`src/rtl/mem_stage_pkg.sv`:
```
// Shared encodings and lane helpers for the memory-access pipeline stage.
package mem_stage_pkg;

  localparam logic [2:0] F3_LB  = 3'b000;
  localparam logic [2:0] F3_LH  = 3'b001;
  localparam logic [2:0] F3_LW  = 3'b010;
  localparam logic [2:0] F3_LBU = 3'b100;
  localparam logic [2:0] F3_LHU = 3'b101;

  localparam logic [1:0] SZ_BYTE = 2'b00;
  localparam logic [1:0] SZ_HALF = 2'b01;

  typedef enum logic [0:0] {
    ST_IDLE = 1'b0,
    ST_BUSY = 1'b1
  } state_e;

  typedef enum logic [1:0] {
    EXC_NONE        = 2'b00,
    EXC_LD_MISALIGN = 2'b01,
    EXC_ST_MISALIGN = 2'b10,
    EXC_TIMEOUT     = 2'b11
  } exc_cause_e;

  // Size comes from funct3[1:0]; reserved size 2'b11 is checked like a word.
  function automatic logic is_misaligned(input logic [2:0] funct3, input logic [1:0] addr_lo);
    logic mis;
    case (funct3[1:0])
      SZ_BYTE: mis = 1'b0;
      SZ_HALF: mis = addr_lo[0];
      default: mis = (addr_lo != 2'b00);
    endcase
    return mis;
  endfunction

  function automatic logic [3:0] store_be(input logic [2:0] funct3, input logic [1:0] addr_lo);
    logic [3:0] be;
    case (funct3[1:0])
      SZ_BYTE: be = 4'b0001 << addr_lo;
      SZ_HALF: be = addr_lo[1] ? 4'b1100 : 4'b0011;
      default: be = 4'b1111;
    endcase
    return be;
  endfunction

  function automatic logic [31:0] store_wdata(input logic [2:0] funct3, input logic [31:0] data);
    logic [31:0] wd;
    case (funct3[1:0])
      SZ_BYTE: wd = {4{data[7:0]}};
      SZ_HALF: wd = {2{data[15:0]}};
      default: wd = data;
    endcase
    return wd;
  endfunction

endpackage

```
`src/rtl/mem_stage_load_align.sv`:
```
// Extracts the addressed byte/half from a bus word and sign/zero-extends it.
module mem_stage_load_align
  import mem_stage_pkg::*;
(
  input  logic [31:0] rdata,
  input  logic [1:0]  addr_lo,
  input  logic [2:0]  funct3,
  output logic [31:0] load_data
);

  logic [7:0]  byte_s;
  logic [15:0] half_s;

  // Lane select by low address bits
  always_comb begin
    byte_s = 8'd0;
    case (addr_lo)
      2'b00:   byte_s = rdata[7:0];
      2'b01:   byte_s = rdata[15:8];
      2'b10:   byte_s = rdata[23:16];
      2'b11:   byte_s = rdata[31:24];
      default: byte_s = 8'd0;
    endcase
    if (addr_lo[1]) begin
      half_s = rdata[31:16];
    end else begin
      half_s = rdata[15:0];
    end
  end

  // Sign or zero extension by access type
  always_comb begin
    load_data = rdata;
    case (funct3)
      F3_LB:   load_data = {{24{byte_s[7]}}, byte_s};
      F3_LBU:  load_data = {24'd0, byte_s};
      F3_LH:   load_data = {{16{half_s[15]}}, half_s};
      F3_LHU:  load_data = {16'd0, half_s};
      F3_LW:   load_data = rdata;
      default: load_data = rdata;
    endcase
  end

endmodule

```
`src/rtl/mem_stage.sv`:
```
// Memory-access stage: req/ack data bus FSM with timeout, store lane build,
// load alignment and the MEM/WB pipeline register.
module mem_stage
  import mem_stage_pkg::*;
#(
  parameter int TIMEOUT_CYCLES = 256,
  parameter int TIMEOUT_W      = 9
) (
  input  logic        clk,
  input  logic        rst,
  input  logic [31:0] pc_plus4_in,
  input  logic [31:0] alu_result_in,
  input  logic [31:0] rs2_data_in,
  input  logic [4:0]  rd_addr_in,
  input  logic        mem_read_in,
  input  logic        mem_write_in,
  input  logic        mem_to_reg_in,
  input  logic        reg_write_in,
  input  logic        link_in,
  input  logic [2:0]  funct3_in,
  output logic        dmem_req,
  output logic        dmem_we,
  output logic [31:0] dmem_addr,
  output logic [31:0] dmem_wdata,
  output logic [3:0]  dmem_be,
  input  logic [31:0] dmem_rdata,
  input  logic        dmem_ack,
  output logic [31:0] fwd_mem_data,
  output logic        stall_out,
  output logic [31:0] wb_result,
  output logic [4:0]  wb_rd_addr,
  output logic        wb_reg_write,
  output logic        mem_exc,
  output logic [1:0]  mem_exc_cause
);

  state_e               state_r, state_s;
  logic [TIMEOUT_W-1:0] cnt_r;
  logic                 access_s, is_store_s, misaligned_s, cnt_last_s;
  logic                 issue_s, done_s, timeout_s, misal_s, pass_s;
  logic [31:0]          load_data_s, wb_data_s;
  logic                 wb_we_s;

  // A load wins when both read and write are asserted.
  assign access_s     = mem_read_in | mem_write_in;
  assign is_store_s   = mem_write_in & ~mem_read_in;
  assign misaligned_s = access_s & is_misaligned(funct3_in, alu_result_in[1:0]);
  assign cnt_last_s   = (cnt_r == TIMEOUT_W'(TIMEOUT_CYCLES - 1));
  assign fwd_mem_data = link_in ? pc_plus4_in : alu_result_in;
  assign wb_data_s    = link_in ? pc_plus4_in : (mem_to_reg_in ? load_data_s : alu_result_in);
  assign wb_we_s      = reg_write_in & (rd_addr_in != 5'd0);

  mem_stage_load_align u_load_align (
    .rdata     (dmem_rdata),
    .addr_lo   (alu_result_in[1:0]),
    .funct3    (funct3_in),
    .load_data (load_data_s)
  );

  // Next-state, stall and MEM/WB load decisions
  always_comb begin
    state_s   = state_r;
    stall_out = 1'b0;
    issue_s   = 1'b0;
    done_s    = 1'b0;
    timeout_s = 1'b0;
    misal_s   = 1'b0;
    pass_s    = 1'b0;
    case (state_r)
      ST_IDLE: begin
        if (misaligned_s) begin
          misal_s = 1'b1;
        end else if (access_s) begin
          stall_out = 1'b1;
          issue_s   = 1'b1;
          state_s   = ST_BUSY;
        end else begin
          pass_s = 1'b1;
        end
      end
      ST_BUSY: begin
        if (dmem_ack) begin
          done_s  = 1'b1;
          state_s = ST_IDLE;
        end else if (cnt_last_s) begin
          timeout_s = 1'b1;
          state_s   = ST_IDLE;
        end else begin
          stall_out = 1'b1;
        end
      end
      default: state_s = ST_IDLE;
    endcase
  end

  // State register and BUSY cycle counter
  always_ff @(posedge clk) begin
    if (rst) begin
      state_r <= ST_IDLE;
      cnt_r   <= {TIMEOUT_W{1'b0}};
    end else begin
      state_r <= state_s;
      cnt_r   <= (state_r == ST_BUSY) ? cnt_r + 1'b1 : {TIMEOUT_W{1'b0}};
    end
  end

  // Bus request registers, frozen for the whole transfer
  always_ff @(posedge clk) begin
    if (rst) begin
      dmem_req   <= 1'b0;
      dmem_we    <= 1'b0;
      dmem_addr  <= 32'd0;
      dmem_wdata <= 32'd0;
      dmem_be    <= 4'd0;
    end else if (issue_s) begin
      dmem_req   <= 1'b1;
      dmem_we    <= is_store_s;
      dmem_addr  <= {alu_result_in[31:2], 2'b00};
      dmem_wdata <= is_store_s ? store_wdata(funct3_in, rs2_data_in) : 32'd0;
      dmem_be    <= is_store_s ? store_be(funct3_in, alu_result_in[1:0]) : 4'b1111;
    end else if (done_s || timeout_s) begin
      dmem_req <= 1'b0;
    end
  end

  // MEM/WB register; stalled, faulted and timed-out cycles become bubbles
  always_ff @(posedge clk) begin
    if (rst) begin
      wb_result    <= 32'd0;
      wb_rd_addr   <= 5'd0;
      wb_reg_write <= 1'b0;
    end else if (pass_s || done_s) begin
      wb_result    <= wb_data_s;
      wb_rd_addr   <= rd_addr_in;
      wb_reg_write <= wb_we_s;
    end else begin
      wb_reg_write <= 1'b0;
    end
  end

  // Registered one-cycle fault pulse; cause persists until the next fault
  always_ff @(posedge clk) begin
    if (rst) begin
      mem_exc       <= 1'b0;
      mem_exc_cause <= EXC_NONE;
    end else begin
      mem_exc <= misal_s | timeout_s;
      if (misal_s) begin
        mem_exc_cause <= mem_read_in ? EXC_LD_MISALIGN : EXC_ST_MISALIGN;
      end else if (timeout_s) begin
        mem_exc_cause <= EXC_TIMEOUT;
      end
    end
  end

endmodule

```
`config.mk`:
```
export PLATFORM = ihp-sg13g2
export DESIGN_NAME = mem_stage
export DESIGN_NICKNAME = d
export VERILOG_FILES = /design/src/rtl/mem_stage_pkg.sv /design/src/rtl/mem_stage_load_align.sv /design/src/rtl/mem_stage.sv
export SDC_FILE = /design/constraint.sdc
export NUM_CORES = 1
export LEC_CHECK = 0
export BUFFER_PORTS_ARGS = -buffer_cell sg13g2_buf_2
export CORE_UTILIZATION = 50
export CTS_CLUSTER_DIAMETER = 60
export DETAILED_ROUTE_END_ITERATION = 8
export GPL_TIMING_DRIVEN = 0
export PLACE_DENSITY = 0.89
export RECOVER_POWER = 50
export SKIP_CTS_REPAIR_TIMING = 1
export SYNTH_ARGS = -nofsm -noshare
export SYNTH_HDL_FRONTEND = slang
export SYNTH_HIERARCHICAL = 1
export SYNTH_SLANG_ARGS = --single-unit
export TNS_END_PERCENT = 30
```
`constraint.sdc`:
```
create_clock -name clk -period 2.7 [get_ports clk]
set_input_delay 0.54 -clock clk [delete_from_list [all_inputs] [get_ports clk]]
set_output_delay 0.54 -clock clk [all_outputs]
set_load 0.01 [all_outputs]
```
Yosys cells after proc, flatten, opt, wreduce, memory -nomap -nowiden. Cells that the tools add are included.

Register bits after elaboration: 119. Word-level logic and storage cells: 74. Output and inout port bits: 144.

Add/subtract/negate cells: 1. Shifts and indexed selects: 1. Bitwise logic cells: 8. Mux-type cells: 33. Reductions and logical operators: 11. Eq/ne operators: 8.

Operators by type and width (number): two-way mux 32 bit (4); case mux 32 bit (4 select lines) (1); case mux 32 bit (2 select lines) (1); case mux 8 bit (4 select lines) (1); two-way mux 1 bit (17); two-way mux 16 bit (1); adder 9 x 1 -> 9 bit (second input constant) (1); equality test 9 x 8 -> 1 bit (second input constant) (1); two-way mux 4 bit (2); case mux 4 bit (2 select lines) (1); equality test 3 bit (second input constant) (2); two-way mux 2 bit (3); nonzero test 2 bit (3); nonzero test 5 bit (1); equality test 2 x 1 -> 1 bit (second input constant) (2); equality test 2 bit (second input constant) (2); zero test 2 bit (2); case mux 1 bit (2 select lines) (2); OR reduction 2 bit (2); left shift 1 x 2 -> 4 bit (first input constant) (1); bitwise AND 1 bit (3); equality test 3 x 1 -> 1 bit (second input constant) (1); zero test 3 bit (1); NOT 1 bit (3); other kinds (2) (4).

Longest topological paths before layout. Gate-level depths: netlist of the first run.

Depth after elaboration: 8. Depth in mapped cells: 10. Depth with buffers taken out: 8.

Cells and area by module. The synthesis of the first run kept the hierarchy.

By module, submodules not included: mem_stage (cells an instance 697, instances 1, area each 11731.9 um2); mem_stage_load_align (cells an instance 127, instances 1, area each 1191.5 um2).

Worst setup path after synthesis of the first run. No wires, ideal clock.

Path kind: input to output. Start: in link_in. End: out fwd_mem_data[10]. Required time: 2160 ps. Arrival time: 1230 ps. Setup slack: 930 ps. Cell stages on the path: 4. Path buffers: 3. Path through: buf_2 > buf_1 > buf_2 > mux2_1.

Word-level cells in the longest chain between the ends: 1.

Ends and longest elaborated chain: start, declared (RTL line mem_stage.sv:19) `input logic link_in,`; two-way mux 32 bit (RTL line mem_stage.sv:49) `assign fwd_mem_data = link_in ? pc_plus4_in : alu_result_in;`; end, declared (RTL line mem_stage.sv:28) `output logic [31:0] fwd_mem_data,`.

No other way between the ends.

Worst setup path in the final report of the first run.
Start: in link_in. End: out fwd_mem_data[27].

The elaborated chain is that of the path after synthesis.

==> impl_metrics.py, run 1 <==
metrics = {
    "route": {
        "wl_per_cell_um": 29.4,
        "firstDrtPassIters": 4,
        "detail-route-antenna-nets": 0,
        "vias": 7714,
        "drt_wl_total_um": 39500,
        "viasPerCell": 5.74,
        "drt_iter0_markers": 614,
        "drc": 0,
    },
    "setup_path": {
        "end_kind": "output pin",
        "cp_data_required_time_ps": 2160,
        "cp_slowest_cell": "buf_1",
        "slowest_delay_ps": 250,
        "worst-path-buf-inv": 7,
        "path_class": "in -> out",
        "crit_chain": "buf_2 -> buf_1 -> buf_1 -> buf_1 -> buf_2 -> buf_1 -> mux2_1 -> buf_2",
        "cp_common_cell": "buf_1",
        "cp_data_arrival_time_ps": 1990,
        "path_max_fanout": 8,
        "cp_top_family": "buffers and inverters",
        "startpoint_type": "input pin",
    },
    "power_and_ir_drop": {
        "total_power_w": 0.00569,
        "p_leak_nw": 576,
        "power_density_nw_per_um2": 314,
        "peakVddDrop_mv": 8.23,
    },
    "logic_synthesis": {
        "synth_most_common_cell": "nand2_1",
        "synthTopCellsByCount": "nand2_1 (190), dfrbpq_1 (119), mux2_1 (93), a21oi_1 (89), o21ai_1 (76)",
        "avgSynthCellArea_um2": 15.7,
        "yosysSeqAreaShare_pct": 45.1,
        "ys.warnings.count": 4,
        "synth_top_area_share_pct": 45.1,
        "syn_area_um2": 12900,
        "ys_seq_elements": 119,
        "synth_top_cell_by_area": "dfrbpq_1",
        "synth.area.top_cells": "dfrbpq_1 (45%), mux2_1 (13%), nand2_1 (11%), a21oi_1 (6.2%), o21ai_1 (5.3%)",
        "synthCells": 824,
        "synth_cell_types": 33,
        "ys.flop_type": "dfrbpq_1",
    },
    "floorplanning": {
        "core_um2": 25500,
        "start_util_pct": 50.8,
        "ioPinCount": 288,
        "taps": 0,
        "die_area_um2": 38300,
        "die_w_um": 196,
        "num_rows": 42,
        "fp.dieH_um": 196,
    },
    "cells_and_area": {
        "antenna_cells": 0,
        "nNetsFinal": 1480,
        "drive_gt1_share_pct": 18.1,
        "stdcell_area_um2": 18100,
        "area_growth_syn_to_layout_pct": 40.3,
        "nFillCells": 1234,
    },
    "sta": {
        "setup_viol": 0,
        "finalSetupTns_ps": 0,
        "tightest_slew_ps": 374,
        "drv_fanout": 1,
        "slew_headroom_pct": 85.1,
        "fin_crit_sh_pct": 93.6,
        "finalCriticalPeriod_ps": 2530,
        "clock.fmax_ghz": 0.396,
        "skew_ps": 7.15,
        "slew_violations": 0,
        "rsz0062_at_grt": "no",
        "finalHoldViolations": 0,
    },
    "outcome": {
        "status": "finished, violations left",
        "violations": "max-fanout violations",
    },
    "clocking": {
        "cts.clk_slew.worst_paths_ps": 20,
        "clkLatencyLatePin_ps": 380,
        "cts_tree": "done",
        "numClockSinks": 119,
        "cts_made_buffers": 49,
        "cts_buffer_depth": 3,
        "cts_root_buffer": "buf_8",
        "htree_levels": 5,
    },
    "global_routing": {
        "grt_start_max_net_pins": 17,
        "grt_usage_pct": 13.5,
        "grt_overflow": 0,
        "grt_pass1_wl_um": 58000,
        "grt_pass1_vias": 7637,
        "antenna_found_initial": 0,
    },
    "place": {
        "placed_area_um2": 16800,
        "place.gp.congestion": 0.593,
        "dpl.hpwl_um": 32500,
        "port_buffers": 281,
    },
    "run": {
        "cap_violations": 0,
    },
    "min_path": {
        "hold_path.class": "reg -> reg",
    },
}
## layout by cell type, fill, tap and decap left out, drive strengths merged, types with 17 or more instances in the layout
| master | count |
|---|---|
| nor2 | 22 |
| a21oi | 89 |
| dfrbpq | 119 |
| nor2b | 19 |
| mux2 | 93 |
| tiehi | 119 |
| buf | 462 |
| inv | 34 |
| nand3b | 34 |
| o21ai | 76 |
| nand2 | 190 |
| nand2b | 17 |
## flip-flops by register name, indices dropped and copies added, names as in the netlist, 2 cells and up
register       cells
dmem_addr         30
wb_rd_addr         5
cnt_r              9
wb_result         32
mem_exc_cause      2
dmem_be            4
dmem_wdata        32
## path summary, 6_finish.rpt
kind            from                to  slack [ps]  cells past startpoint
max          link_in  fwd_mem_data[27]         170                      8
max reg2reg  state_r    dmem_wdata[15]        1240                      9
min reg2reg  dmem_we           dmem_we         300                      2
min          dmem_we           dmem_we         300                      2
## per-stage QoR
stage,std cells,setup WS [ps],hold slack (ps),util (%)
finish,1343,174,296,71.3
global route,1343,63.3,303,71.3
CTS,1343,24.0,296,72.0
detailed placement,1285,30.1,290,65.9
global placement,1224,594,284,64.2
floorplan,943,930,281,-
## kinds of logic after synthesis
logic type             share of synthesized area, %
XOR/XNOR                                      0.899
other                                         0.112
multiplexers                                   13.1
AND/OR/NAND/NOR                                19.5
buffers and inverters                          5.97
flip-flops                                     45.1
AO/OA/AOI/OAI                                  15.4
## worst reg2reg max path: stages (launching register included)
cell and delay (ps):
dfrbpq_1 210, inv_1 100, nand4_1 110, buf_4 110
buf_2 140, or3_1 170, buf_4 100, buf_8 90
buf_1 160, o21ai_1 140
## final cells by class
class                           count  area [um^2]  area share [%]
Sequential cell                   119         5830            32.1
Tie cell                          121          878            4.84
Clock inverter                      9         49.0           0.270
Clock buffer                       49         1500            8.29
Multi-Input combinational cell    607         6310            34.8
Inverter                           25          136           0.750
Timing Repair Buffer              342         2800            15.4
Buffer                             71          635            3.50
## power by group
part	internal [W]	total, W	switching, W
Combinational	0.000294	0.000679	0.000384
Clock	0.00176	0.00248	0.000719
Sequential	0.00250	0.00253	0.0000289
## metal layers
layer   vias up  track usage [%]  routed length, um
Metal1     3816                -                  -
Metal2     3512             35.1              20000
Metal3      382             20.1              16900
Metal4        4            0.568               2670
Metal5        -                0                  8
No activity file was read; power rests on OpenSTA's default activity.
==> run 2, diff against run 1 <==
--- a/config.mk
+++ b/config.mk
@@ -10,7 +10,7 @@
 export CTS_CLUSTER_DIAMETER = 60
 export DETAILED_ROUTE_END_ITERATION = 8
 export GPL_TIMING_DRIVEN = 0
-export PLACE_DENSITY = 0.89
+export PLACE_DENSITY = 0.8
 export RECOVER_POWER = 50
 export SKIP_CTS_REPAIR_TIMING = 1
 export SYNTH_ARGS = -nofsm -noshare
==> run 2 against run 1 <==
  * The flow still finishes with violations (max-fanout violations)
  * Die area unchanged
  * Largest cell class unchanged
  * Sequential share of layout area about the same
  * Cell area about the same
  * Flip-flop and latch count unchanged
  * Critical endpoint is now fwd_mem_data[12]
  * Routed wire length down 2.6%
  * Non-clock buffer count unchanged
==> impl_metrics.py, run 2 (synthesis gave the netlist of run 1 again) <==
metrics = {
    "sta": {
        "fin_crit_sh_pct": 93.7,
        "drv_fanout": 1,
        "finalCriticalPeriod_ps": 2530,
        "slew_headroom_pct": 86.4,
        "slew_violations": 0,
        "finalHoldViolations": 0,
        "skew_ps": 6.30,
        "hold_slack_ps": 292,
        "rsz0062_at_grt": "no",
        "setup_viol": 0,
        "clock.fmax_ghz": 0.395,
        "tightest_slew_ps": 341,
        "finalSetupTns_ps": 0,
    },
    "setup_path": {
        "path_class": "in -> out",
        "end_kind": "output pin",
        "cp_slowest_cell": "buf_1",
        "path_max_fanout": 8,
        "cp_common_cell": "buf_1",
        "cp_data_arrival_time_ps": 1990,
        "crit_chain": "buf_2 -> buf_1 -> buf_1 -> buf_1 -> buf_2 -> buf_1 -> mux2_1 -> buf_2",
        "slowest_delay_ps": 240,
        "startpoint_type": "input pin",
        "cp_data_required_time_ps": 2160,
    },
    "route": {
        "firstDrtPassIters": 4,
        "wl_metal4_um": 2300,
        "viasPerCell": 5.61,
        "wl_metal3_um": 17400,
        "drt_wl_total_um": 38500,
        "wl_per_cell_um": 28.7,
        "drc": 0,
        "vias": 7536,
        "drt_iter0_markers": 484,
        "metal2_length_um": 18800,
        "detail-route-antenna-nets": 0,
    },
    "outcome": {
        "violations": "max-fanout violations",
        "status": "finished, violations left",
    },
    "cells_and_area": {
        "layout_common_cells": "buf_1 (225), nand2_1 (190), buf_2 (180)",
        "drive_gt1_share_pct": 17.9,
        "area_growth_syn_to_layout_pct": 40.3,
        "antenna_cells": 0,
        "nFillCells": 1283,
        "nNetsFinal": 1480,
        "top_regs": "dmem_wdata x32, wb_result x32, dmem_addr x30",
        "instances_no_fill": 1343,
        "final_common_cell": "buf_1",
    },
    "clocking": {
        "numClockSinks": 119,
        "clkLatencyLatePin_ps": 370,
        "cts.clk_slew.worst_paths_ps": 20,
        "cts_made_buffers": 49,
        "cts_root_buffer": "buf_8",
        "htree_levels": 5,
        "cts_tree": "done",
        "cts_buffer_depth": 3,
    },
    "floorplanning": {
        "die_area_um2": 38300,
        "start_util_pct": 50.8,
        "fp.dieH_um": 196,
        "die_w_um": 196,
        "num_rows": 42,
        "core_um2": 25500,
        "taps": 0,
        "ioPinCount": 288,
    },
    "place": {
        "port_buffers": 281,
        "dp.cells": 1285,
        "place.gp.congestion": 0.602,
        "dpl.hpwl_um": 31700,
    },
    "global_routing": {
        "grt_pass1_wl_um": 56600,
        "antenna_found_initial": 0,
        "grt_usage_pct": 13.1,
        "grt_overflow": 0,
        "grt_start_max_net_pins": 17,
        "grt_pass1_vias": 7682,
    },
    "power_and_ir_drop": {
        "total_power_w": 0.00568,
        "peakVddDrop_mv": 4.13,
        "power_density_nw_per_um2": 313,
        "p_leak_nw": 570,
    },
    "min_path": {
        "hold_path.class": "reg -> reg",
    },
    "run": {
        "cap_violations": 0,
    },
}
## run 2: cell types whose count changed in the layout (fill, tap and decap cells not counted)
cell and delta:
buf_1 +2, buf_2 -2
## run 2: worst max-delay path: cells and delay by family
kind / cells / cell delay (ps)
multiplexers: 1 / 220
buffers and inverters: 7 / 1230
## run 2: cell type report
type	count	area, um^2	area share, %
tie	121	878	4.84
buffer	71	635	3.50
clock inverter	9	49.0	0.270
multi-input combinational	607	6310	34.8
inverter	25	136	0.750
sequential	119	5830	32.1
clock buffer	49	1500	8.29
timing repair buffer	342	2790	15.4
## run 2: final timing paths
kind	start	endpoint	slack, ps	depth (start not counted)
max reg2reg	state_r	dmem_wdata[26]	1160	9
min	dmem_addr[20]	dmem_addr[20]	290	2
max	link_in	fwd_mem_data[12]	170	8
min reg2reg	dmem_addr[20]	dmem_addr[20]	290	2
## run 2: layer usage
| layer | part of all wire (%) | global-route usage, % | vias up |
|---|---|---|---|
| Metal2 | 49 | 32.7 | 3428 |
| Metal4 | 6.0 | 0.533 | 2 |
| Metal3 | 45 | 20.6 | 287 |
| Metal5 | 0.073 | 0 | - |
| Metal1 | - | - | 3819 |
## run 2: metrics by stage
step / setup WS, ps / util (%) / instance area [um^2]
2_1_floorplan: 930 / - / 13800
3_3_place_gp: 641 / 64.2 / 16300
3_5_place_dp: 160 / 65.9 / 16800
4_1_cts: 160 / 72.0 / 18300
5_1_grt: 52.7 / 71.2 / 18100
6_report: 171 / 71.2 / 18100
## run 2: power breakdown
group	internal, W	switching, W	total, W
clock network	0.00176	0.000718	0.00248
logic	0.000293	0.000376	0.000670
registers	0.00250	0.0000281	0.00253
